The PDK used here is ASAP7 with modified .lib files: the timing, capacitance and power values were changed, while the .lef, .gds and wire RC files are unchanged. All results below are for the modified .lib, and differ from what the original PDK gives.

===== config.mk =====
export PLATFORM = asap7
export DESIGN_NAME = lsu_mem_master
export DESIGN_NICKNAME = d
export VERILOG_FILES = /design/src/rtl/lsu_pkg.sv /design/src/rtl/lsu_data_align.sv /design/src/rtl/lsu_mem_master.sv
export SDC_FILE = /design/constraint.sdc
export NUM_CORES = 1
export LEC_CHECK = 0
export ABC_AREA = 1
export BUFFER_PORTS_ARGS = -buffer_cell BUFx2_ASAP7_75t_R
export CAP_MARGIN = 20
export CORE_ASPECT_RATIO = 0.6
export CORE_MARGIN = 1
export CORE_UTILIZATION = 40
export CORNER = TC
export CTS_CLUSTER_SIZE = 16
export DETAILED_ROUTE_END_ITERATION = 16
export PLACE_DENSITY = 0.66
export SYNTH_ARGS = -nofsm -noshare
export SYNTH_HDL_FRONTEND = slang
export SYNTH_SLANG_ARGS = --single-unit
export TC_NLDM_LIB_FILES = /design/modified/asap7sc7p5t_AO_RVT_TT_nldm_211120.lib /design/modified/asap7sc7p5t_INVBUF_RVT_TT_nldm_220122.lib /design/modified/asap7sc7p5t_OA_RVT_TT_nldm_211120.lib /design/modified/asap7sc7p5t_SIMPLE_RVT_TT_nldm_211120.lib /design/modified/asap7sc7p5t_SEQ_RVT_TT_nldm_220123.lib

===== constraint.sdc =====
# times in ps, capacitances in fF
create_clock -name clk -period 210 [get_ports clk]
set_clock_uncertainty 15 [all_clocks]
set_input_delay 10.5 -clock clk [delete_from_list [all_inputs] [get_ports clk]]
set_output_delay 10.5 -clock clk [all_outputs]
set_load 2 [all_outputs]

===== src/rtl/lsu_pkg.sv =====
// Shared types and helpers for the load/store memory master.
// Holds the FSM state encoding, funct3 codes and the request legality checks.
package lsu_pkg;

  typedef enum logic [2:0] {
    IDLE,
    LD,
    ST,
    RMW_RD,
    RMW_WR,
    RESP,
    ERR
  } lsu_state_e;

  localparam logic [2:0] F3_B  = 3'b000;
  localparam logic [2:0] F3_H  = 3'b001;
  localparam logic [2:0] F3_W  = 3'b010;
  localparam logic [2:0] F3_BU = 3'b100;
  localparam logic [2:0] F3_HU = 3'b101;

  function automatic logic is_misaligned(input logic [2:0] funct3, input logic [1:0] addr_lo);
    case (funct3)
      F3_H, F3_HU: return addr_lo[0];
      F3_W:        return (addr_lo != 2'b00);
      default:     return 1'b0;
    endcase
  endfunction

  // Stores only have signed-size encodings; unsigned variants are load-only.
  function automatic logic is_illegal(input logic we, input logic [2:0] funct3);
    if (we) return !(funct3 == F3_B || funct3 == F3_H || funct3 == F3_W);
    return !(funct3 == F3_B || funct3 == F3_H || funct3 == F3_W ||
             funct3 == F3_BU || funct3 == F3_HU);
  endfunction

endpackage


===== src/rtl/lsu_data_align.sv =====
// Byte/half lane steering: load extraction with sign/zero extension and
// the read-modify-write merge used for SB/SH on a memory without byte enables.
module lsu_data_align
  import lsu_pkg::*;
#(
  parameter int DATA_W = 32
) (
  input  logic [DATA_W-1:0] rdata,
  input  logic [DATA_W-1:0] old,
  input  logic [DATA_W-1:0] wdata,
  input  logic [1:0]        addr_lo,
  input  logic [2:0]        funct3,
  output logic [DATA_W-1:0] ext,
  output logic [DATA_W-1:0] merged
);

  logic [7:0]  byte_v;
  logic [15:0] half_v;

  always_comb begin
    byte_v = rdata[{addr_lo, 3'b000} +: 8];
    half_v = rdata[{addr_lo[1], 4'b0000} +: 16];
    ext    = rdata;
    case (funct3)
      F3_B:    ext = {{24{byte_v[7]}}, byte_v};
      F3_BU:   ext = {24'h000000, byte_v};
      F3_H:    ext = {{16{half_v[15]}}, half_v};
      F3_HU:   ext = {16'h0000, half_v};
      default: ext = rdata;
    endcase
  end

  always_comb begin
    merged = old;
    case (funct3)
      F3_B:    merged[{addr_lo, 3'b000} +: 8]     = wdata[7:0];
      F3_H:    merged[{addr_lo[1], 4'b0000} +: 16] = wdata[15:0];
      F3_W:    merged = wdata;
      default: merged = old;
    endcase
  end

endmodule


===== src/rtl/lsu_mem_master.sv =====
// Load/store initiator between the MEM stage and a word-addressed data memory.
// One request per handshake; SB/SH go through a read-modify-write sequence.
module lsu_mem_master
  import lsu_pkg::*;
#(
  parameter int DATA_W = 32,
  parameter int ADDR_W = 32
) (
  input  logic              clk,
  input  logic              rst,
  input  logic              req_valid,
  output logic              req_ready,
  input  logic              req_we,
  input  logic [2:0]        req_funct3,
  input  logic [ADDR_W-1:0] req_addr,
  input  logic [DATA_W-1:0] req_wdata,
  output logic              rsp_valid,
  output logic [DATA_W-1:0] rsp_rdata,
  output logic              rsp_err,
  output logic              mem_we,
  output logic              mem_re,
  output logic [ADDR_W-1:0] mem_addr,
  output logic [DATA_W-1:0] mem_wdata,
  input  logic [DATA_W-1:0] mem_rdata
);

  lsu_state_e        state, next_state;
  logic              we_q;
  logic [2:0]        f3_q;
  logic [ADDR_W-1:0] addr_q;
  logic [DATA_W-1:0] wdata_q, old_q, rdata_q;
  logic [DATA_W-1:0] ext, merged;

  lsu_data_align #(.DATA_W(DATA_W)) u_align (
    .rdata   (mem_rdata),
    .old     (old_q),
    .wdata   (wdata_q),
    .addr_lo (addr_q[1:0]),
    .funct3  (f3_q),
    .ext     (ext),
    .merged  (merged)
  );

  // addr_q is reset so mem_addr reads zero straight out of reset.
  always_ff @(posedge clk) begin
    if (rst) begin
      state  <= IDLE;
      we_q   <= 1'b0;
      f3_q   <= 3'b000;
      addr_q <= '0;
    end else begin
      state <= next_state;
      if (state == IDLE && req_valid) begin
        we_q   <= req_we;
        f3_q   <= req_funct3;
        addr_q <= req_addr;
      end
    end
  end

  always_ff @(posedge clk) begin
    if (state == IDLE && req_valid) wdata_q <= req_wdata;
    if (state == LD)                rdata_q <= ext;
    if (state == RMW_RD)            old_q   <= mem_rdata;
  end

  always_comb begin
    next_state = state;
    case (state)
      IDLE: begin
        if (req_valid) begin
          if (is_illegal(req_we, req_funct3) || is_misaligned(req_funct3, req_addr[1:0]))
            next_state = ERR;
          else if (!req_we)
            next_state = LD;
          else if (req_funct3 == F3_W)
            next_state = ST;
          else
            next_state = RMW_RD;
        end
      end
      LD:      next_state = RESP;
      ST:      next_state = RESP;
      RMW_RD:  next_state = RMW_WR;
      RMW_WR:  next_state = RESP;
      RESP:    next_state = IDLE;
      ERR:     next_state = IDLE;
      default: next_state = IDLE;
    endcase
  end

  always_comb begin
    req_ready = (state == IDLE);
    rsp_valid = (state == RESP) || (state == ERR);
    rsp_err   = (state == ERR);
    rsp_rdata = (state == RESP && !we_q) ? rdata_q : '0;
    mem_re    = (state == LD) || (state == RMW_RD);
    mem_we    = (state == ST) || (state == RMW_WR);
    mem_addr  = {2'b00, addr_q[ADDR_W-1:2]};
    mem_wdata = '0;
    if (state == ST)     mem_wdata = wdata_q;
    if (state == RMW_WR) mem_wdata = merged;
  end

endmodule


===== asap7_excerpts/config.mk =====
# Excerpt of asap7/config.mk
# The design's config.mk overrides what is set with ?=.
export DONT_USE_CELLS          = *x1p*_ASAP7* *xp*_ASAP7*
export DONT_USE_CELLS          += SDF* ICG*
export IO_PLACER_H             ?= M4
export IO_PLACER_V             ?= M5
export PLACE_DENSITY ?= 0.60
export MIN_ROUTING_LAYER       ?= M2
export MIN_CLK_ROUTING_LAYER   ?= M4
export MAX_ROUTING_LAYER       ?= M7

===== asap7_excerpts/tech.lef =====
# Excerpt of asap7/lef/asap7_tech_1x_201209.lef
LAYER M1
  TYPE ROUTING ;
  DIRECTION VERTICAL ;
  PITCH 0.036 ;
  WIDTH 0.018 ;
END M1
LAYER M2
  TYPE ROUTING ;
  DIRECTION HORIZONTAL ;
  WIDTH 0.018 ;
  PITCH 0.045 0.036 ;
END M2
LAYER M3
  TYPE ROUTING ;
  DIRECTION VERTICAL ;
  PITCH 0.036 ;
  WIDTH 0.018 ;
END M3
LAYER M4
  TYPE ROUTING ;
  DIRECTION HORIZONTAL ;
  PITCH 0.048 ;
  WIDTH 0.024 ;
END M4
LAYER M5
  TYPE ROUTING ;
  DIRECTION VERTICAL ;
  PITCH 0.048 ;
  WIDTH 0.024 ;
END M5
LAYER M6
  TYPE ROUTING ;
  DIRECTION HORIZONTAL ;
  PITCH 0.064 ;
  WIDTH 0.032 ;
END M6
LAYER M7
  TYPE ROUTING ;
  DIRECTION VERTICAL ;
  PITCH 0.064 ;
  WIDTH 0.032 ;
  TYPE ROUTING ;
  DIRECTION VERTICAL ;
END M7
# Excerpt of asap7/lef/asap7sc7p5t_28_R_1x_220121a.lef
SITE asap7sc7p5t
  CLASS CORE ;
  SIZE 0.054 BY 0.270 ;
END asap7sc7p5t

===== asap7_excerpts/setRC.tcl =====
# Excerpt of asap7/setRC.tcl
# kohm/um and fF/um, for estimates until the routed wires are extracted.
set_layer_rc -layer M2 -resistance 4.62311E-02 -capacitance 1.84542E-01
set_layer_rc -layer M3 -resistance 3.63251E-02 -capacitance 1.53955E-01
set_layer_rc -layer M4 -resistance 2.03083E-02 -capacitance 1.89434E-01
set_layer_rc -layer M5 -resistance 1.93005E-02 -capacitance 1.71593E-01
set_layer_rc -layer M6 -resistance 1.18619E-02 -capacitance 1.76146E-01
set_layer_rc -layer M7 -resistance 1.25311E-02 -capacitance 1.47030E-01
set_wire_rc -signal -resistance 3.23151E-02 -capacitance 1.73323E-01
set_wire_rc -clock -resistance 5.13971E-02 -capacitance 1.44549E-01

===== asap7_excerpts/modified/cells.lib =====
/* modified .lib: these are not the original PDK's values */
/* Excerpt of the modified library that the flow read. Cells: for some kinds of gate, the type with
   the most total area after synthesis (run 1). Some cells of the worst setup path after layout (run
   1) are included. Some of that path's arcs have their delay table, with only the index points near
   the path's slews and loads. Further tables are examples, with their first few index points only.
   All files have the units and conditions of the first. Everything else is left out. */
/* /design/modified/asap7sc7p5t_AO_RVT_TT_nldm_211120.lib (modified) */
library (asap7sc7p5t_AO_RVT_TT_nldm_211120) {
  delay_model : table_lookup;
  capacitive_load_unit (1,ff);
  leakage_power_unit : "1pW";
  time_unit : "1ps";
  voltage_unit : "1V";
  nom_voltage : 0.7;
  lu_table_template (delay_template_7x7_x1) {
    variable_1 : input_net_transition;
    variable_2 : total_output_net_capacitance;
  }
  cell (AO21x1_ASAP7_75t_R) {
    area : 0.08748;
    leakage_power () {
      value : 177.146;
    }
    pin (Y) {
      direction : output;
      function : "(A1 * A2) + (B)";
      timing () {
        related_pin : "A1";
        timing_sense : positive_unate;
        timing_type : combinational;
        cell_rise (delay_template_7x7_x1) {
          index_1 ("5, 10");
          index_2 ("0.72, 1.44");
          values ( \
            "16.1554, 19.3262", \
            "17.2288, 20.3982" \
          );
        }
      }
    }
    pin (A1) {
      direction : input;
      capacitance : 0.522663;
    }
    pin (A2) {
      direction : input;
      capacitance : 0.535819;
    }
    pin (B) {
      direction : input;
      capacitance : 0.536493;
    }
  }
}
/* /design/modified/asap7sc7p5t_INVBUF_RVT_TT_nldm_220122.lib (modified) */
library (asap7sc7p5t_INVBUF_RVT_TT_nldm_211120) {
  lu_table_template (delay_template_7x7_x1) {
    variable_1 : input_net_transition;
    variable_2 : total_output_net_capacitance;
  }
  cell (BUFx2_ASAP7_75t_R) {
    area : 0.0729;
    leakage_power () {
      value : 238.745;
    }
    pin (Y) {
      direction : output;
      function : "A";
    }
    pin (A) {
      direction : input;
      capacitance : 0.55565;
    }
  }
  cell (BUFx6f_ASAP7_75t_R) {
    area : 0.1458;
    pin (Y) {
      direction : output;
      function : "A";
      timing () {
        related_pin : "A";
        timing_sense : positive_unate;
        timing_type : combinational;
        cell_rise (delay_template_7x7_x1) {
          index_1 ("10, 20, 40");
          index_2 ("5.76, 11.52, 23.04");
          values ( \
            "13.9389, 17.0903, 22.9708", \
            "16.3778, 19.5161, 25.3913", \
            "20.1211, 23.2939, 29.1985" \
          );
        }
      }
    }
    pin (A) {
      direction : input;
      capacitance : 1.25098;
    }
  }
  cell (INVx1_ASAP7_75t_R) {
    area : 0.04374;
    leakage_power () {
      value : 72.1339;
    }
    pin (Y) {
      direction : output;
      function : "!A";
    }
    pin (A) {
      direction : input;
      capacitance : 0.570334;
    }
  }
  cell (INVx3_ASAP7_75t_R) {
    area : 0.0729;
    pin (Y) {
      direction : output;
      function : "!A";
      timing () {
        related_pin : "A";
        timing_sense : negative_unate;
        timing_type : combinational;
        cell_fall (delay_template_7x7_x1) {
          index_1 ("10, 20");
          index_2 ("1.44, 2.88");
          values ( \
            "4.1799, 5.42466", \
            "5.45095, 7.14207" \
          );
        }
      }
    }
    pin (A) {
      direction : input;
      capacitance : 1.62551;
    }
  }
}
/* /design/modified/asap7sc7p5t_OA_RVT_TT_nldm_211120.lib (modified) */
library (asap7sc7p5t_OA_RVT_TT_nldm_211120) {
  lu_table_template (delay_template_7x7_x1) {
    variable_1 : input_net_transition;
    variable_2 : total_output_net_capacitance;
  }
  power_lut_template (power_template_7x7_x1) {
    variable_1 : input_transition_time;
    variable_2 : total_output_net_capacitance;
  }
  cell (OAI21x1_ASAP7_75t_R) {
    area : 0.11664;
    leakage_power () {
      value : 250.752;
    }
    pin (Y) {
      direction : output;
      function : "(!A1 * !A2) + (!B)";
      timing () {
        related_pin : "A2";
        timing_sense : negative_unate;
        timing_type : combinational;
        cell_rise (delay_template_7x7_x1) {
          index_1 ("10, 20");
          index_2 ("0.72, 1.44, 2.88");
          values ( \
            "7.59908, 9.44768, 13.1191", \
            "9.20289, 11.1857, 14.8565" \
          );
        }
      }
      internal_power () {
        related_pin : "B";
        when : "(!A1 * A2)";
        rise_power (power_template_7x7_x1) {
          index_1 ("5, 10, 20");
          index_2 ("0.72, 1.44");
          values ( \
            "0.292414, 0.295554", \
            "0.283896, 0.289584", \
            "0.280195, 0.281857" \
          );
        }
      }
    }
    pin (A1) {
      direction : input;
      capacitance : 0.88992;
    }
    pin (A2) {
      direction : input;
      capacitance : 0.761998;
    }
    pin (B) {
      direction : input;
      capacitance : 1.00055;
    }
  }
}
/* /design/modified/asap7sc7p5t_SIMPLE_RVT_TT_nldm_211120.lib (modified) */
library (asap7sc7p5t_SIMPLE_RVT_TT_nldm_211120) {
  lu_table_template (delay_template_7x7_x1) {
    variable_1 : input_net_transition;
    variable_2 : total_output_net_capacitance;
  }
  power_lut_template (power_template_7x7_x1) {
    variable_1 : input_transition_time;
    variable_2 : total_output_net_capacitance;
  }
  cell (AND4x1_ASAP7_75t_R) {
    area : 0.10206;
    leakage_power () {
      value : 111.475;
    }
    pin (Y) {
      direction : output;
      function : "(A * B * C * D)";
      timing () {
        related_pin : "A";
        timing_sense : positive_unate;
        timing_type : combinational;
        cell_rise (delay_template_7x7_x1) {
          index_1 ("5, 10");
          index_2 ("0.72, 1.44, 2.88");
          values ( \
            "23.5104, 27.1929, 33.4244", \
            "24.5181, 28.232, 34.4176" \
          );
        }
      }
    }
    pin (A) {
      direction : input;
      capacitance : 0.588674;
    }
    pin (B) {
      direction : input;
      capacitance : 0.546996;
    }
    pin (C) {
      direction : input;
      capacitance : 0.543811;
    }
    pin (D) {
      direction : input;
      capacitance : 0.562101;
    }
  }
  cell (NAND2x1_ASAP7_75t_R) {
    area : 0.08748;
    leakage_power () {
      value : 187.033;
    }
    pin (Y) {
      direction : output;
      function : "(!A) + (!B)";
      timing () {
        related_pin : "A";
        timing_sense : negative_unate;
        timing_type : combinational;
        cell_rise (delay_template_7x7_x1) {
          index_1 ("5, 10");
          index_2 ("0.72, 1.44");
          values ( \
            "7.1602, 9.2055", \
            "8.34382, 10.4563" \
          );
        }
      }
      internal_power () {
        related_pin : "B";
        rise_power (power_template_7x7_x1) {
          index_1 ("5, 10, 20");
          index_2 ("0.72, 1.44, 2.88");
          values ( \
            "0.106642, 0.110884, 0.11432", \
            "0.102447, 0.105771, 0.109615", \
            "0.0982965, 0.100825, 0.104656" \
          );
        }
      }
    }
    pin (A) {
      direction : input;
      capacitance : 1.19812;
    }
    pin (B) {
      direction : input;
      capacitance : 1.1983;
    }
  }
  cell (NOR2x1_ASAP7_75t_R) {
    area : 0.08748;
    leakage_power () {
      value : 110.785;
    }
    pin (Y) {
      direction : output;
      function : "(!A * !B)";
      timing () {
        related_pin : "B";
        timing_sense : negative_unate;
        timing_type : combinational;
        cell_fall (delay_template_7x7_x1) {
          index_1 ("20, 40, 80");
          index_2 ("0.72, 1.44, 2.88");
          values ( \
            "11.3316, 14.3891, 19.271", \
            "14.82, 18.9872, 25.4182", \
            "19.5827, 25.1817, 34.0513" \
          );
        }
      }
    }
    pin (A) {
      direction : input;
      capacitance : 0.931265;
    }
    pin (B) {
      direction : input;
      capacitance : 0.945977;
    }
  }
  cell (OR3x1_ASAP7_75t_R) {
    area : 0.08748;
    leakage_power () {
      value : 134.35;
    }
    pin (Y) {
      direction : output;
      function : "(A) + (B) + (C)";
    }
    pin (A) {
      direction : input;
      capacitance : 0.467292;
    }
    pin (B) {
      direction : input;
      capacitance : 0.436919;
    }
    pin (C) {
      direction : input;
      capacitance : 0.437145;
    }
  }
  cell (OR3x2_ASAP7_75t_R) {
    area : 0.10206;
    pin (Y) {
      direction : output;
      function : "(A) + (B) + (C)";
      timing () {
        related_pin : "A";
        timing_sense : positive_unate;
        timing_type : combinational;
        cell_fall (delay_template_7x7_x1) {
          index_1 ("5, 10, 20");
          index_2 ("5.76, 11.52");
          values ( \
            "26.5207, 33.2388", \
            "27.1649, 33.8963", \
            "28.7483, 35.4932" \
          );
        }
      }
    }
    pin (A) {
      direction : input;
      capacitance : 0.467253;
    }
    pin (B) {
      direction : input;
      capacitance : 0.435378;
    }
    pin (C) {
      direction : input;
      capacitance : 0.458571;
    }
  }
  cell (TIELOx1_ASAP7_75t_R) {
    area : 0.04374;
    leakage_power () {
      value : 1.82115;
    }
    pin (L) {
      direction : output;
      function : "0";
    }
  }
}
/* /design/modified/asap7sc7p5t_SEQ_RVT_TT_nldm_220123.lib (modified) */
library (asap7sc7p5t_SEQ_RVT_TT_nldm_220123) {
  lu_table_template (delay_template_7x7) {
    variable_1 : input_net_transition;
    variable_2 : total_output_net_capacitance;
  }
  power_lut_template (passive_power_template_7x1) {
    variable_1 : input_transition_time;
  }
  cell (DFFHQNx1_ASAP7_75t_R) {
    area : 0.2916;
    leakage_power () {
      value : 310.145;
    }
    pin (QN) {
      direction : output;
      function : "IQN";
      timing () {
        related_pin : "CLK";
        timing_sense : non_unate;
        timing_type : rising_edge;
        cell_rise (delay_template_7x7) {
          index_1 ("5, 10");
          index_2 ("0.72, 1.44, 2.88");
          values ( \
            "39.3839, 43.4771, 50.1437", \
            "40.8335, 44.9313, 51.5994" \
          );
        }
      }
    }
    pin (CLK) {
      direction : input;
      capacitance : 0.408273;
      internal_power () {
        when : "(!D * !QN)";
        fall_power (passive_power_template_7x1) {
          index_1 ("5, 10, 20");
          values ( \
            "0.499238, 0.496252, 0.49112" \
          );
        }
      }
    }
    pin (D) {
      direction : input;
      capacitance : 0.480587;
    }
    ff (IQN,IQNN) {
      clocked_on : "CLK";
      next_state : "!D";
    }
  }
}

Results with the modified .lib:
# Cells and area after synthesis (run 1), for the excerpt's cell types
[synth_cells_by_type] lib_cell="DFFHQNx1" count=135 area_um2=39.366
[synth_cells_by_type] lib_cell="NAND2x1" count=235 area_um2=20.558
[synth_cells_by_type] lib_cell="OAI21x1" count=145 area_um2=16.913
[synth_cells_by_type] lib_cell="INVx1" count=238 area_um2=10.410
[synth_cells_by_type] lib_cell="BUFx2" count=106 area_um2=7.727
[synth_cells_by_type] lib_cell="OR3x1" count=31 area_um2=2.712
[synth_cells_by_type] lib_cell="NOR2x1" count=26 area_um2=2.274
[synth_cells_by_type] lib_cell="AO21x1" count=21 area_um2=1.837
[synth_cells_by_type] lib_cell="BUFx6f" count=5 area_um2=0.729
[synth_cells_by_type] lib_cell="AND4x1" count=2 area_um2=0.204
[synth_cells_by_type] lib_cell="INVx3" count=1 area_um2=0.073
[synth_cells_by_type] lib_cell="TIELOx1" count=1 area_um2=0.044
[synth_cells_by_type] lib_cell="other types (14)" count=209 area_um2=22.978
[synth_cells_by_type] lib_cell="all cells" count=1155 area_um2=125.825

# Cell delays on the worst setup path of the routed design (run 1)
# Loads are pin plus wire capacitance. Wire resistance can move a delay away from a plain table lookup.
[layout_launch] path_kind="register -> output" launch_clk_at_ps=59.7
[layout_arcs] lib_cell="DFFHQNx1" pins="CLK -> QN" edges="rise -> rise" input_wire_delay_ps=0.0 in_slew_ps=9.6 output_load_fF=1.96 cell_delay_ps=47.2
[layout_arcs] lib_cell="BUFx6f" pins="A -> Y" edges="rise -> rise" input_wire_delay_ps=0.1 in_slew_ps=24.8 output_load_fF=8.21 cell_delay_ps=18.1
[layout_arcs] lib_cell="INVx3" pins="A -> Y" edges="rise -> fall" input_wire_delay_ps=1.2 in_slew_ps=13.6 output_load_fF=1.85 cell_delay_ps=5.0
[layout_arcs] lib_cell="OR3x2" pins="A -> Y" edges="fall -> fall" input_wire_delay_ps=0.1 in_slew_ps=5.2 output_load_fF=5.81 cell_delay_ps=26.3
[layout_arcs] lib_cell="OAI21x1" pins="A2 -> Y" edges="fall -> rise" input_wire_delay_ps=0.7 in_slew_ps=18.8 output_load_fF=1.30 cell_delay_ps=10.6
[layout_arcs] lib_cell="BUFx6f" pins="A -> Y" edges="rise -> rise" input_wire_delay_ps=0.1 in_slew_ps=12.9 output_load_fF=12.91 cell_delay_ps=16.8
[layout_arcs] lib_cell="NOR2x1" pins="B -> Y" edges="rise -> fall" input_wire_delay_ps=3.7 in_slew_ps=21.8 output_load_fF=0.92 cell_delay_ps=12.5
[layout_arcs] lib_cell="OAI21x1" pins="A1 -> Y" edges="fall -> rise" input_wire_delay_ps=0.1 in_slew_ps=17.0 output_load_fF=1.05 cell_delay_ps=10.0
[layout_arcs] lib_cell="OAI21x1" pins="B -> Y" edges="rise -> fall" input_wire_delay_ps=0.1 in_slew_ps=11.9 output_load_fF=0.66 cell_delay_ps=6.6
[layout_arcs] lib_cell="BUFx2" pins="A -> Y" edges="fall -> fall" input_wire_delay_ps=0.1 in_slew_ps=8.8 output_load_fF=2.83 cell_delay_ps=16.6
[layout_capture] t_arrival_ps=235.9 required_time_ps=184.5 slack_ps=-51.4

Results with the modified .lib:
==> out/metrics.yaml, run 1 <==
status:
  status: "complete, but fails checks"
  failed_checks: "hold timing, setup timing"
logic_synthesis:
  synth.distinct_cells: 26
  yosysWarnings: 1
  ys_seq_area_share_pct: 31.3
  syn_avg_cell_area_um2: 0.109
  synth.cell_area_um2: 126
  ys_seq_elements: 135
  syn_inst: 1155
  synth_area_leaders: "DFFHQNx1 31%, NAND2x1 16%, OAI21x1 13%"
  synth_top_area_share_pct: 31.3
  synth_area_leader_cell: "DFFHQNx1"
sta:
  tightest_slew_ps: 81.8
  finalSetupViolCount: 65
  hold_viol_final: 1
  drv_slew: 0
  min_period_ps: 261
  rsz0062_at_grt: "true"
  slew_headroom_pct: 74.5
  worst_slack_ps: -51.4
  finalCritPeriodShare_pct: 124
  fmax_mhz: 3830
  hold_ws_ps: -0.213
worst_hold_path:
  worstHoldPathType: "primary input to flop"
  holdPathStages: 6
  min_from: "req_wdata[1]"
  hold_end: "wdata_q[1]$_DFFE_PP_"
critical_path:
  cpPeakStageDelay_ps: 47
  arrival_ps: 236
  r2r_cells: 9
  crit_chain: "BUFx6f > INVx3 > OR3x2 > OAI21x1 > BUFx6f > NOR2x1 > OAI21x1 > OAI21x1 > BUFx2"
  regToRegSetupSlack_ps: 2
  crit_family: "buffers and inverters"
  required_ps: 185
  cp_num_buf_inv: 4
  critical_path.max_fanout: 8
  worstSetupStartpointType: "flop"
  crit_type: "flop to output pin"
  worstSetupEndpointType: "output pin"
  r2r-start: "state[2]$_SDFFE_PP0P_"
  r2r-end: "rdata_q[14]$_DFFE_PP_"
  cpMostUsedCell: "OAI21x1"
  critical-path-slowest-cell: "DFFHQNx1"
grt:
  grt_pass1_wl_mm: 5.29
  gr-total-overflow: 0
  grt_usage_pct: 10.8
  grt_pass1_vias: 10500
  grt_max_degree: 37
power_and_ir_drop:
  power.density_nw_per_um2: 24200
  ir_drop_v: 0.00758
  p_sw_share_pct: 41.0
  pwr-share-comb_pct: 46.9
  p_switching_mw: 1.88
  p_seq_share_pct: 31.7
  power.total_mw: 4.58
  p_int_mw: 2.70
  leakagePower_nw: 311
  clock_power_share_pct: 21.3
floorplan:
  pin_count: 204
  rows: 50
  core-area_um2: 308
  die_area_um2: 392
  die_y_um: 15.7
  start_util_pct: 40.8
  die_w_um: 24.9
clocking:
  htree_levels: 4
  cts.sink_count: 135
  numCtsBuffers: 17
  clk_pin_slew_ps: 10
  cts_tree: "done"
  cts_root_buffer: "BUFx8"
  clk_latency_ps: 60
  clockBufferDepth: 2
route:
  routed_wl_mm: 3.79
  drt-initial-drc-count: 179
  first_pass_iters: 4
  drc: 0
  vias: 11900
  vias_per_cell: 6.34
  routedWlPerCell_um: 2.01
  postRouteAntennaNets: 0
finish:
  final_util_pct: 61.3
  final_cell_mix: "576 x BUFx2, 230 x INVx1, 194 x NAND2x1"
  nets: 1873
  final_common_cell: "BUFx2"
  num_antenna_cells: 0
  area_growth_pct: 50.2
  drive_gt1_share_pct: 54.3
placement:
  hpwl_mm: 2.49
  port_buffers: 201
  gp_congestion: 0.579
  place_ws_ps: -3.73
job:
  max-cap-violations: 0
-- power by group through the flow --
| stage | logic, mW | clock network [mW] | registers (mW) |
|---|---|---|---|
| 2_1_floorplan | 1.46 | 0 | 1.38 |
| 3_3_place_gp | 1.67 | 0 | 1.46 |
| 3_5_place_dp | 1.68 | 0 | 1.46 |
| 4_1_cts | 2.00 | 0.977 | 1.45 |
| 5_1_grt | 2.26 | 1.00 | 1.47 |
| 6_report | 2.15 | 0.976 | 1.45 |
-- cell type report --
| cell class | count | area (µm²) |
|---|---|---|
| Sequential cell | 135 | 39.4 |
| Clock inverter | 8 | 0.919 |
| Clock buffer | 24 | 7.23 |
| Timing Repair Buffer | 733 | 59.7 |
| Tie cell | 2 | 0.0875 |
| Tap cell | 100 | 2.92 |
| Inverter | 254 | 11.6 |
| Multi-Input combinational cell | 627 | 67.1 |
| Fill cell | 1508 | 119 |
-- sequential cells by signal, summed over array words and instances (netlist names) --
register / flops
f3_q: 3
addr_q: 32
state: 3
we_q: 1
old_q: 32
wdata_q: 32
rdata_q: 32
-- worst min-delay path: cells and delay by family --
kind,cells,cell delay [ps]
AOI/OAI and AO/OA,1,14
buffers and inverters,5,59
-- synth_stat cells --
| cell type | number |
|---|---|
| AND3x1 | 2 |
| AND4x1 | 2 |
| AO21x1 | 21 |
| AOI21x1 | 1 |
| BUFx2 | 106 |
| BUFx3 | 24 |
| BUFx4f | 3 |
| BUFx6f | 5 |
| DFFHQNx1 | 135 |
| INVx1 | 238 |
| INVx2 | 13 |
| INVx3 | 1 |
| INVx4 | 2 |
| NAND2x1 | 235 |
| NAND2x2 | 1 |
| NAND3x2 | 1 |
| NOR2x1 | 26 |
| NOR2x2 | 1 |
| OA211x2 | 36 |
| OA21x2 | 75 |
| OAI21x1 | 145 |
| OAI22x1 | 42 |
| OR2x2 | 5 |
| OR3x1 | 31 |
| OR4x1 | 3 |
| TIELOx1 | 1 |
-- kinds of logic after synthesis --
group           after synthesis  synth area share [%]
compound gates              320                  29.3
buf+inv                     392                  17.7
flops                       135                  31.3
other cells                   1                0.0348
simple gates                307                  21.7
-- per-layer routing --
| layer | routed length (µm) | track usage [%] | up-vias | part of all wire, % |
|---|---|---|---|---|
| M6 | 0 | 0 | 0 | 0 |
| M7 | 0 | 0 | - | 0 |
| M1 | - | - | 4752 | - |
| M5 | 155 | 2.74 | 0 | 4.1 |
| M3 | 1830 | 20.2 | 755 | 48 |
| M2 | 1400 | 25.2 | 6249 | 37 |
| M4 | 413 | 4.60 | 180 | 11 |
-- per-stage QoR --
step                      cells  area [µm²]  setup TNS, ps  hold WS (ps)
after floorplan            1156         126              0         0.277
after global placement     1382         140          -7.72          12.0
after detailed placement   1382         140          -47.8          12.1
after CTS                  1725         175          -2725         -28.2
after global routing       1883         189          -3171         -1.50
final                      1883         189          -2671        -0.213
-- worst max-delay path by stage --
stage                                 startpoint               endpoint  slack [ps]  cells after the start
after floorplan            state[1]$_SDFFE_PP0P_   wdata_q[7]$_DFFE_PP_          16                      7
after global placement    addr_q[1]$_SDFFE_PP0P_  rdata_q[23]$_DFFE_PP_          -2                      7
after detailed placement  addr_q[1]$_SDFFE_PP0P_  rdata_q[26]$_DFFE_PP_          -4                      7
after CTS                   f3_q[1]$_SDFFE_PP0P_           mem_wdata[9]         -51                      9
after global routing        f3_q[1]$_SDFFE_PP0P_          mem_wdata[18]         -58                     11
final                       f3_q[1]$_SDFFE_PP0P_          mem_wdata[12]         -51                      9
-- what timing repair did --
item	CTS	global route
setup endpoints to repair	83	83
gates cloned	2	0
gates resized for setup	109	71
setup buffers	21	8
pin swaps	20	23
hold buffers	288	153
endpoints found under the hold margin	135	119
(Power assumes the default switching activity.)
==> inputs of run 2 (changes only) <==
--- a/config.mk
+++ b/config.mk
@@ -8,13 +8,15 @@
 export ABC_AREA = 1
 export BUFFER_PORTS_ARGS = -buffer_cell BUFx2_ASAP7_75t_R
 export CAP_MARGIN = 20
+export CELL_PAD_IN_SITES_DETAIL_PLACEMENT = 1
+export CELL_PAD_IN_SITES_GLOBAL_PLACEMENT = 1
 export CORE_ASPECT_RATIO = 0.6
 export CORE_MARGIN = 1
 export CORE_UTILIZATION = 40
 export CORNER = TC
 export CTS_CLUSTER_SIZE = 16
 export DETAILED_ROUTE_END_ITERATION = 16
-export PLACE_DENSITY = 0.66
+export PLACE_DENSITY = 0.81
 export SYNTH_ARGS = -nofsm -noshare
 export SYNTH_HDL_FRONTEND = slang
 export SYNTH_SLANG_ARGS = --single-unit
Results with the modified .lib:
==> out/metrics.yaml, run 2 (synthesis gave the netlist of run 1 again) <==
status:
  status: "complete, but fails checks"
  failed_checks: "setup timing"
floorplan:
  start_util_pct: 40.8
  die_w_um: 24.9
  rows: 50
  pin_count: 204
  die_y_um: 15.7
  die_area_um2: 392
  core-area_um2: 308
finish:
  num_antenna_cells: 0
  final_util_pct: 60.9
  final_common_cell: "BUFx2"
  n_fill_cell: 2481
  area_growth_pct: 49.3
  multiInputGateArea_um2: 67.3
  final_cell_mix: "562 x BUFx2, 224 x INVx1, 186 x NAND2x1"
  drive_gt1_share_pct: 54.1
  regArea_um2: 39.4
  nets: 1853
  layout.cells.non_filler: 1863
route:
  routedWlPerCell_um: 2.82
  first_pass_iters: 4
  vias: 13000
  drt-initial-drc-count: 181
  vias_per_cell: 7.00
  drc: 0
  postRouteAntennaNets: 0
  routed_wl_mm: 5.26
sta:
  rsz0062_at_grt: "true"
  slew_headroom_pct: 73.4
  finalCritPeriodShare_pct: 128
  tightest_slew_ps: 85.1
  fmax_mhz: 3720
  finalSetupViolCount: 101
  hold_viol_final: 0
  min_period_ps: 269
  worst_slack_ps: -59.1
  drv_slew: 0
clocking:
  cts_root_buffer: "BUFx8"
  clockBufferDepth: 2
  cts_tree: "done"
  clk_pin_slew_ps: 10
  htree_levels: 4
  cts.sink_count: 135
  clk_latency_ps: 59
  numCtsBuffers: 17
worst_hold_path:
  worstHoldPathType: "primary input to flop"
grt:
  grt_usage_pct: 13.1
  grt_max_degree: 42
  gr-total-overflow: 0
  grt_pass1_vias: 11800
  grt_pass1_wl_mm: 6.37
critical_path:
  crit_type: "flop to output pin"
  worstSetupEndpointType: "output pin"
  critical_path.max_fanout: 7
  required_ps: 185
  arrival_ps: 244
  worstSetupStartpointType: "flop"
placement:
  hpwl_mm: 2.67
  dp.cells: 1379
  gp_congestion: 0.573
  port_buffers: 201
power_and_ir_drop:
  power.total_mw: 4.66
  power.density_nw_per_um2: 24800
  ir_drop_v: 0.00871
  leakagePower_nw: 305
job:
  max-cap-violations: 0
## run 2: cell types whose count changed in the layout (fill, tap and decap cells not counted), moves of 5 or more
cell	previous run	this run
NAND2x1	194	186
BUFx2	576	562
NAND2x2	42	50
BUFx12f	5	12
INVx2	20	26
INVx1	230	224
INVx5	2	7
BUFx6f	56	35
## run 2: worst paths after layout
kind	from	endpoint	slack, ps	cells past startpoint
max reg2reg	addr_q[1]$_SDFFE_PP0P_	rdata_q[10]$_DFFE_PP_	-9	10
min	rst	state[1]$_SDFFE_PP0P_	1	7
max	f3_q[1]$_SDFFE_PP0P_	mem_wdata[14]	-59	9
min reg2reg	rdata_q[3]$_DFFE_PP_	rdata_q[3]$_DFFE_PP_	33	3
## run 2: worst max-delay path, cell delays in order (launching register included)
cell and delay (ps):
DFFHQNx1 50, BUFx6f 20, INVx4 6, OR3x2 25, OAI21x1 14, BUFx6f 19
NOR2x1 13, OAI21x1 10, OAI21x1 7, BUFx3 16
## run 2: what timing repair did
item,4_1_cts,5_1_grt
pin swaps,32,31
setup endpoints to repair,83,102
setup buffers,20,12
resized for setup,134,51
gates cloned,3,3
hold buffers,287,133
hold endpoints to repair,135,78
## run 2: layer usage
metal | routed length [µm] | GRT usage, % | part of all wire (%)
M7 | 0 | 0 | 0
M6 | 0 | 0 | 0
M5 | 334 | 3.46 | 6.3
M4 | 515 | 4.06 | 9.8
M3 | 2760 | 28.4 | 52
M2 | 1650 | 27.4 | 31
## run 2: area by class of cell
type / instances / area share [%]
multi-input cells: 627 / 35.8
repair buffers: 713 / 31.1
flip-flops and latches: 135 / 21.0
inverters: 254 / 6.22
clock buffers: 18 / 3.06
well taps: 100 / 1.55
clock inverters: 14 / 1.19
tie cells: 2 / 0.0466
## run 2: metrics by stage
step	instance area, µm²	TNS (ps)	hold WS, ps	worst slack, ps
6_report	188	-3175	1.48	-59.1
3_5_place_dp	139	-38.3	12.1	-4.82
5_1_grt	188	-3634	0.278	-63.9
4_1_cts	175	-2676	-25.9	-50.7
3_3_place_gp	139	0	12.0	1.42
2_1_floorplan	126	0	0.277	16.0
## run 2: power by group
group          leakage [nW]  internal (mW)  switching (mW)  total [mW]
clock                  18.5          0.507           0.416       0.923
sequential             41.7           1.15           0.309        1.46
combinational           244          0.930            1.35        2.28
==> inputs of run 3 (changes only) <==
--- a/config.mk
+++ b/config.mk
@@ -14,10 +14,14 @@
 export CORE_MARGIN = 1
 export CORE_UTILIZATION = 40
 export CORNER = TC
+export CTS_BUF_LIST = BUFx16f_ASAP7_75t_R
 export CTS_CLUSTER_SIZE = 16
 export DETAILED_ROUTE_END_ITERATION = 16
-export PLACE_DENSITY = 0.81
+export PLACE_DENSITY = 0.8
 export SYNTH_ARGS = -nofsm -noshare
 export SYNTH_HDL_FRONTEND = slang
+export SYNTH_HIERARCHICAL = 1
+export SYNTH_MINIMUM_KEEP_SIZE = 0
 export SYNTH_SLANG_ARGS = --single-unit
 export TC_NLDM_LIB_FILES = /design/modified/asap7sc7p5t_AO_RVT_TT_nldm_211120.lib /design/modified/asap7sc7p5t_INVBUF_RVT_TT_nldm_220122.lib /design/modified/asap7sc7p5t_OA_RVT_TT_nldm_211120.lib /design/modified/asap7sc7p5t_SIMPLE_RVT_TT_nldm_211120.lib /design/modified/asap7sc7p5t_SEQ_RVT_TT_nldm_220123.lib
+export TNS_END_PERCENT = 100
Results with the modified .lib:
==> out/metrics.yaml, run 3 <==
grt:
  gr-total-overflow: 0
  grt_pass1_vias: 13000
  grt_pass1_wl_mm: 7.07
  grt_usage_pct: 12.8
  grt_max_degree: 35
floorplan:
  core-area_um2: 357
  die_y_um: 16.7
  start_util_pct: 40.5
  die_w_um: 26.5
  pin_count: 204
  die_area_um2: 444
  rows: 54
sta:
  tightest_slew_ps: 77.4
  worst_slack_ps: -49.8
  finalSetupViolCount: 127
  min_period_ps: 260
  rsz0062_at_grt: "true"
  fmax_mhz: 3850
  drv_slew: 0
  slew_headroom_pct: 75.8
  hold_viol_final: 0
  finalCritPeriodShare_pct: 124
route:
  vias: 13500
  routedWlPerCell_um: 2.57
  drc: 0
  drt-initial-drc-count: 170
  postRouteAntennaNets: 0
  dr_wl_m4_um: 531
  wl_m2_mm: 1.92
  vias_per_cell: 6.86
  first_pass_iters: 4
  routed_wl_mm: 5.08
  wl_m3_mm: 2.46
finish:
  final_common_cell: "BUFx2"
  nets: 1955
  num_antenna_cells: 0
  final_cell_mix: "428 x BUFx2, 309 x INVx1, 160 x OAI21x1"
  area_growth_pct: 41.8
  drive_gt1_share_pct: 49.3
  final_area_um2: 205
critical_path:
  r2r_cells: 10
  critical-path-slowest-cell: "DFFHQNx1"
  worstSetupStartpointType: "flop"
  critical_path.max_fanout: 7
  worstSetupEndpointType: "output pin"
  r2r-end: "rdata_q[28]$_DFFE_PP_"
  arrival_ps: 234
  crit_chain: "INVx3 > BUFx6f > BUFx6f > NAND3x2 > INVx4 > OAI21x1 > OAI21x1 > OR2x2 > AO22x2 > BUFx3"
  crit_type: "flop to output pin"
  regToRegSetupSlack_ps: -29
  r2r-start: "addr_q[1]$_SDFFE_PP0P_"
  cpPeakStageDelay_ps: 49
  required_ps: 185
logic_synthesis:
  syn_inst: 1308
  syn_avg_cell_area_um2: 0.111
  synth_common_cells: "331 x INVx1, 160 x OAI21x1, 157 x NAND2x1, 135 x DFFHQNx1, 108 x OR3x1"
  yosysWarnings: 33
  synthArstFlopShare_pct: 0
  ys.flop_type: "DFFHQNx1"
  synth_area_leader_cell: "DFFHQNx1"
  synth.distinct_cells: 31
  yosysMostFrequentCell: "INVx1"
  synth_area_leaders: "DFFHQNx1 27%, OAI21x1 13%, INVx1 10%"
  synth.cell_area_um2: 145
  ys_seq_area_share_pct: 27.2
  ys_seq_elements: 135
  synth_top_area_share_pct: 27.2
status:
  status: "complete, but fails checks"
  failed_checks: "setup timing"
power_and_ir_drop:
  power.density_nw_per_um2: 23400
  ir_drop_v: 0.00836
  p_sw_share_pct: 43.4
  power.total_mw: 4.79
  pwr-share-comb_pct: 53.6
  p_switching_mw: 2.08
  clock_power_share_pct: 19.6
  p_seq_share_pct: 26.8
  p_int_mw: 2.71
  leakagePower_nw: 338
clocking:
  cts_root_buffer: "BUFx16f"
  clockBufferDepth: 2
  clk_latency_ps: 47
  htree_levels: 4
  cts.sink_count: 135
  clk_pin_slew_ps: 12
  numCtsBuffers: 17
  cts_tree: "done"
placement:
  place_area_um2: 160
  gp_congestion: 0.606
  port_buffers: 201
  place_ws_ps: -8.25
  hpwl_mm: 3.10
worst_hold_path:
  worstHoldPathType: "primary input to flop"
  min_from: "req_addr[16]"
  holdPathStages: 6
  hold_end: "addr_q[16]$_SDFFE_PP0P_"
job:
  max-cap-violations: 0
run 3: cell count changes in the layout (fill, tap and decap cells not counted), moves of 25 or more:
cell	before	now
INVx1	224	309
AOI21x1	1	41
AO22x2	0	32
OR3x1	27	105
OA211x2	36	0
BUFx3	99	135
NAND2x1	186	133
OAI22x1	42	7
NAND3x1	0	25
BUFx2	562	428
run 3: area by class of cell:
class                      instances  area, µm²
multi-input combinational        707       80.5
clock inverter                    14       2.81
tap                              108       3.15
inverter                         340       15.6
timing repair buffer             648       57.7
clock buffer                      18       5.77
fill                            2768        152
timing repair inverter             1     0.0729
tie                                2     0.0875
sequential                       135       39.4
run 3: critical path: cells and delay by family, from the launching register on:
family                 cells  cell delay, ps
AOI/OAI and AO/OA          3              41
and+or+nand+nor            2              27
buffers and inverters      5              66
DFF                        1              49
run 3: timing repair:
| item | CTS | global route |
|---|---|---|
| endpoints found under the setup margin | 97 | 150 |
| setup buffers | 14 | 22 |
| endpoints found under the hold margin | 125 | 14 |
| gates resized for setup | 129 | 143 |
| pin swaps | 14 | 57 |
| hold buffers | 327 | 14 |
| gates cloned | 8 | 7 |
run 3: worst max-delay path by stage:
stage	endpoint	start	slack [ps]	depth (start not counted)
2_1_floorplan	rdata_q[31]$_DFFE_PP_	f3_q[2]$_SDFFE_PP0P_	-2	11
3_3_place_gp	mem_wdata[29]	addr_q[1]$_SDFFE_PP0P_	-7	9
3_5_place_dp	mem_wdata[29]	addr_q[1]$_SDFFE_PP0P_	-8	9
4_1_cts	mem_wdata[15]	addr_q[1]$_SDFFE_PP0P_	-50	10
5_1_grt	mem_wdata[26]	f3_q[2]$_SDFFE_PP0P_	-57	10
6_report	mem_wdata[15]	addr_q[1]$_SDFFE_PP0P_	-50	10
run 3: kinds of logic (layout without fill, tap and decap cells):
kind of cell | count (synthesis) | count (layout) | synth area share, %
other | 1 | 2 | 0.0302
DFF | 135 | 135 | 27.2
and+or+nand+nor | 368 | 369 | 26.7
AOI/OAI and AO/OA | 338 | 338 | 27.1
buffers and inverters | 466 | 1021 | 19.0
run 3: power by group through the flow:
stage          sequential (mW)  combinational, mW  clock [mW]
4_1_cts                   1.28               2.40       0.939
2_1_floorplan             1.27               1.76           0
3_5_place_dp              1.29               2.11           0
5_1_grt                   1.30               2.68       0.969
3_3_place_gp              1.29               2.08           0
6_report                  1.28               2.57       0.940
run 3: routing by layer:
| layer | GRT usage, % | vias up | share of wire, % |
|---|---|---|---|
| M7 | 0 | - | 0 |
| M6 | 0 | 0 | 0.098 |
| M1 | - | 5099 | - |
| M4 | 4.02 | 169 | 10 |
| M2 | 29.9 | 7413 | 38 |
| M3 | 25.6 | 856 | 48 |
| M5 | 2.81 | 2 | 3.2 |
run 3: through the flow:
step	hold WS (ps)	TNS (ps)	utilization [%]	instances
floorplan	-2.58	-28.2	-	1309
global placement	9.79	-38.4	44.8	1581
detailed placement	9.66	-90.9	44.8	1581
CTS	-6.67	-2220	55.5	1960
global route	-0.00300	-3777	57.4	1973
finish	0.685	-3028	57.4	1973
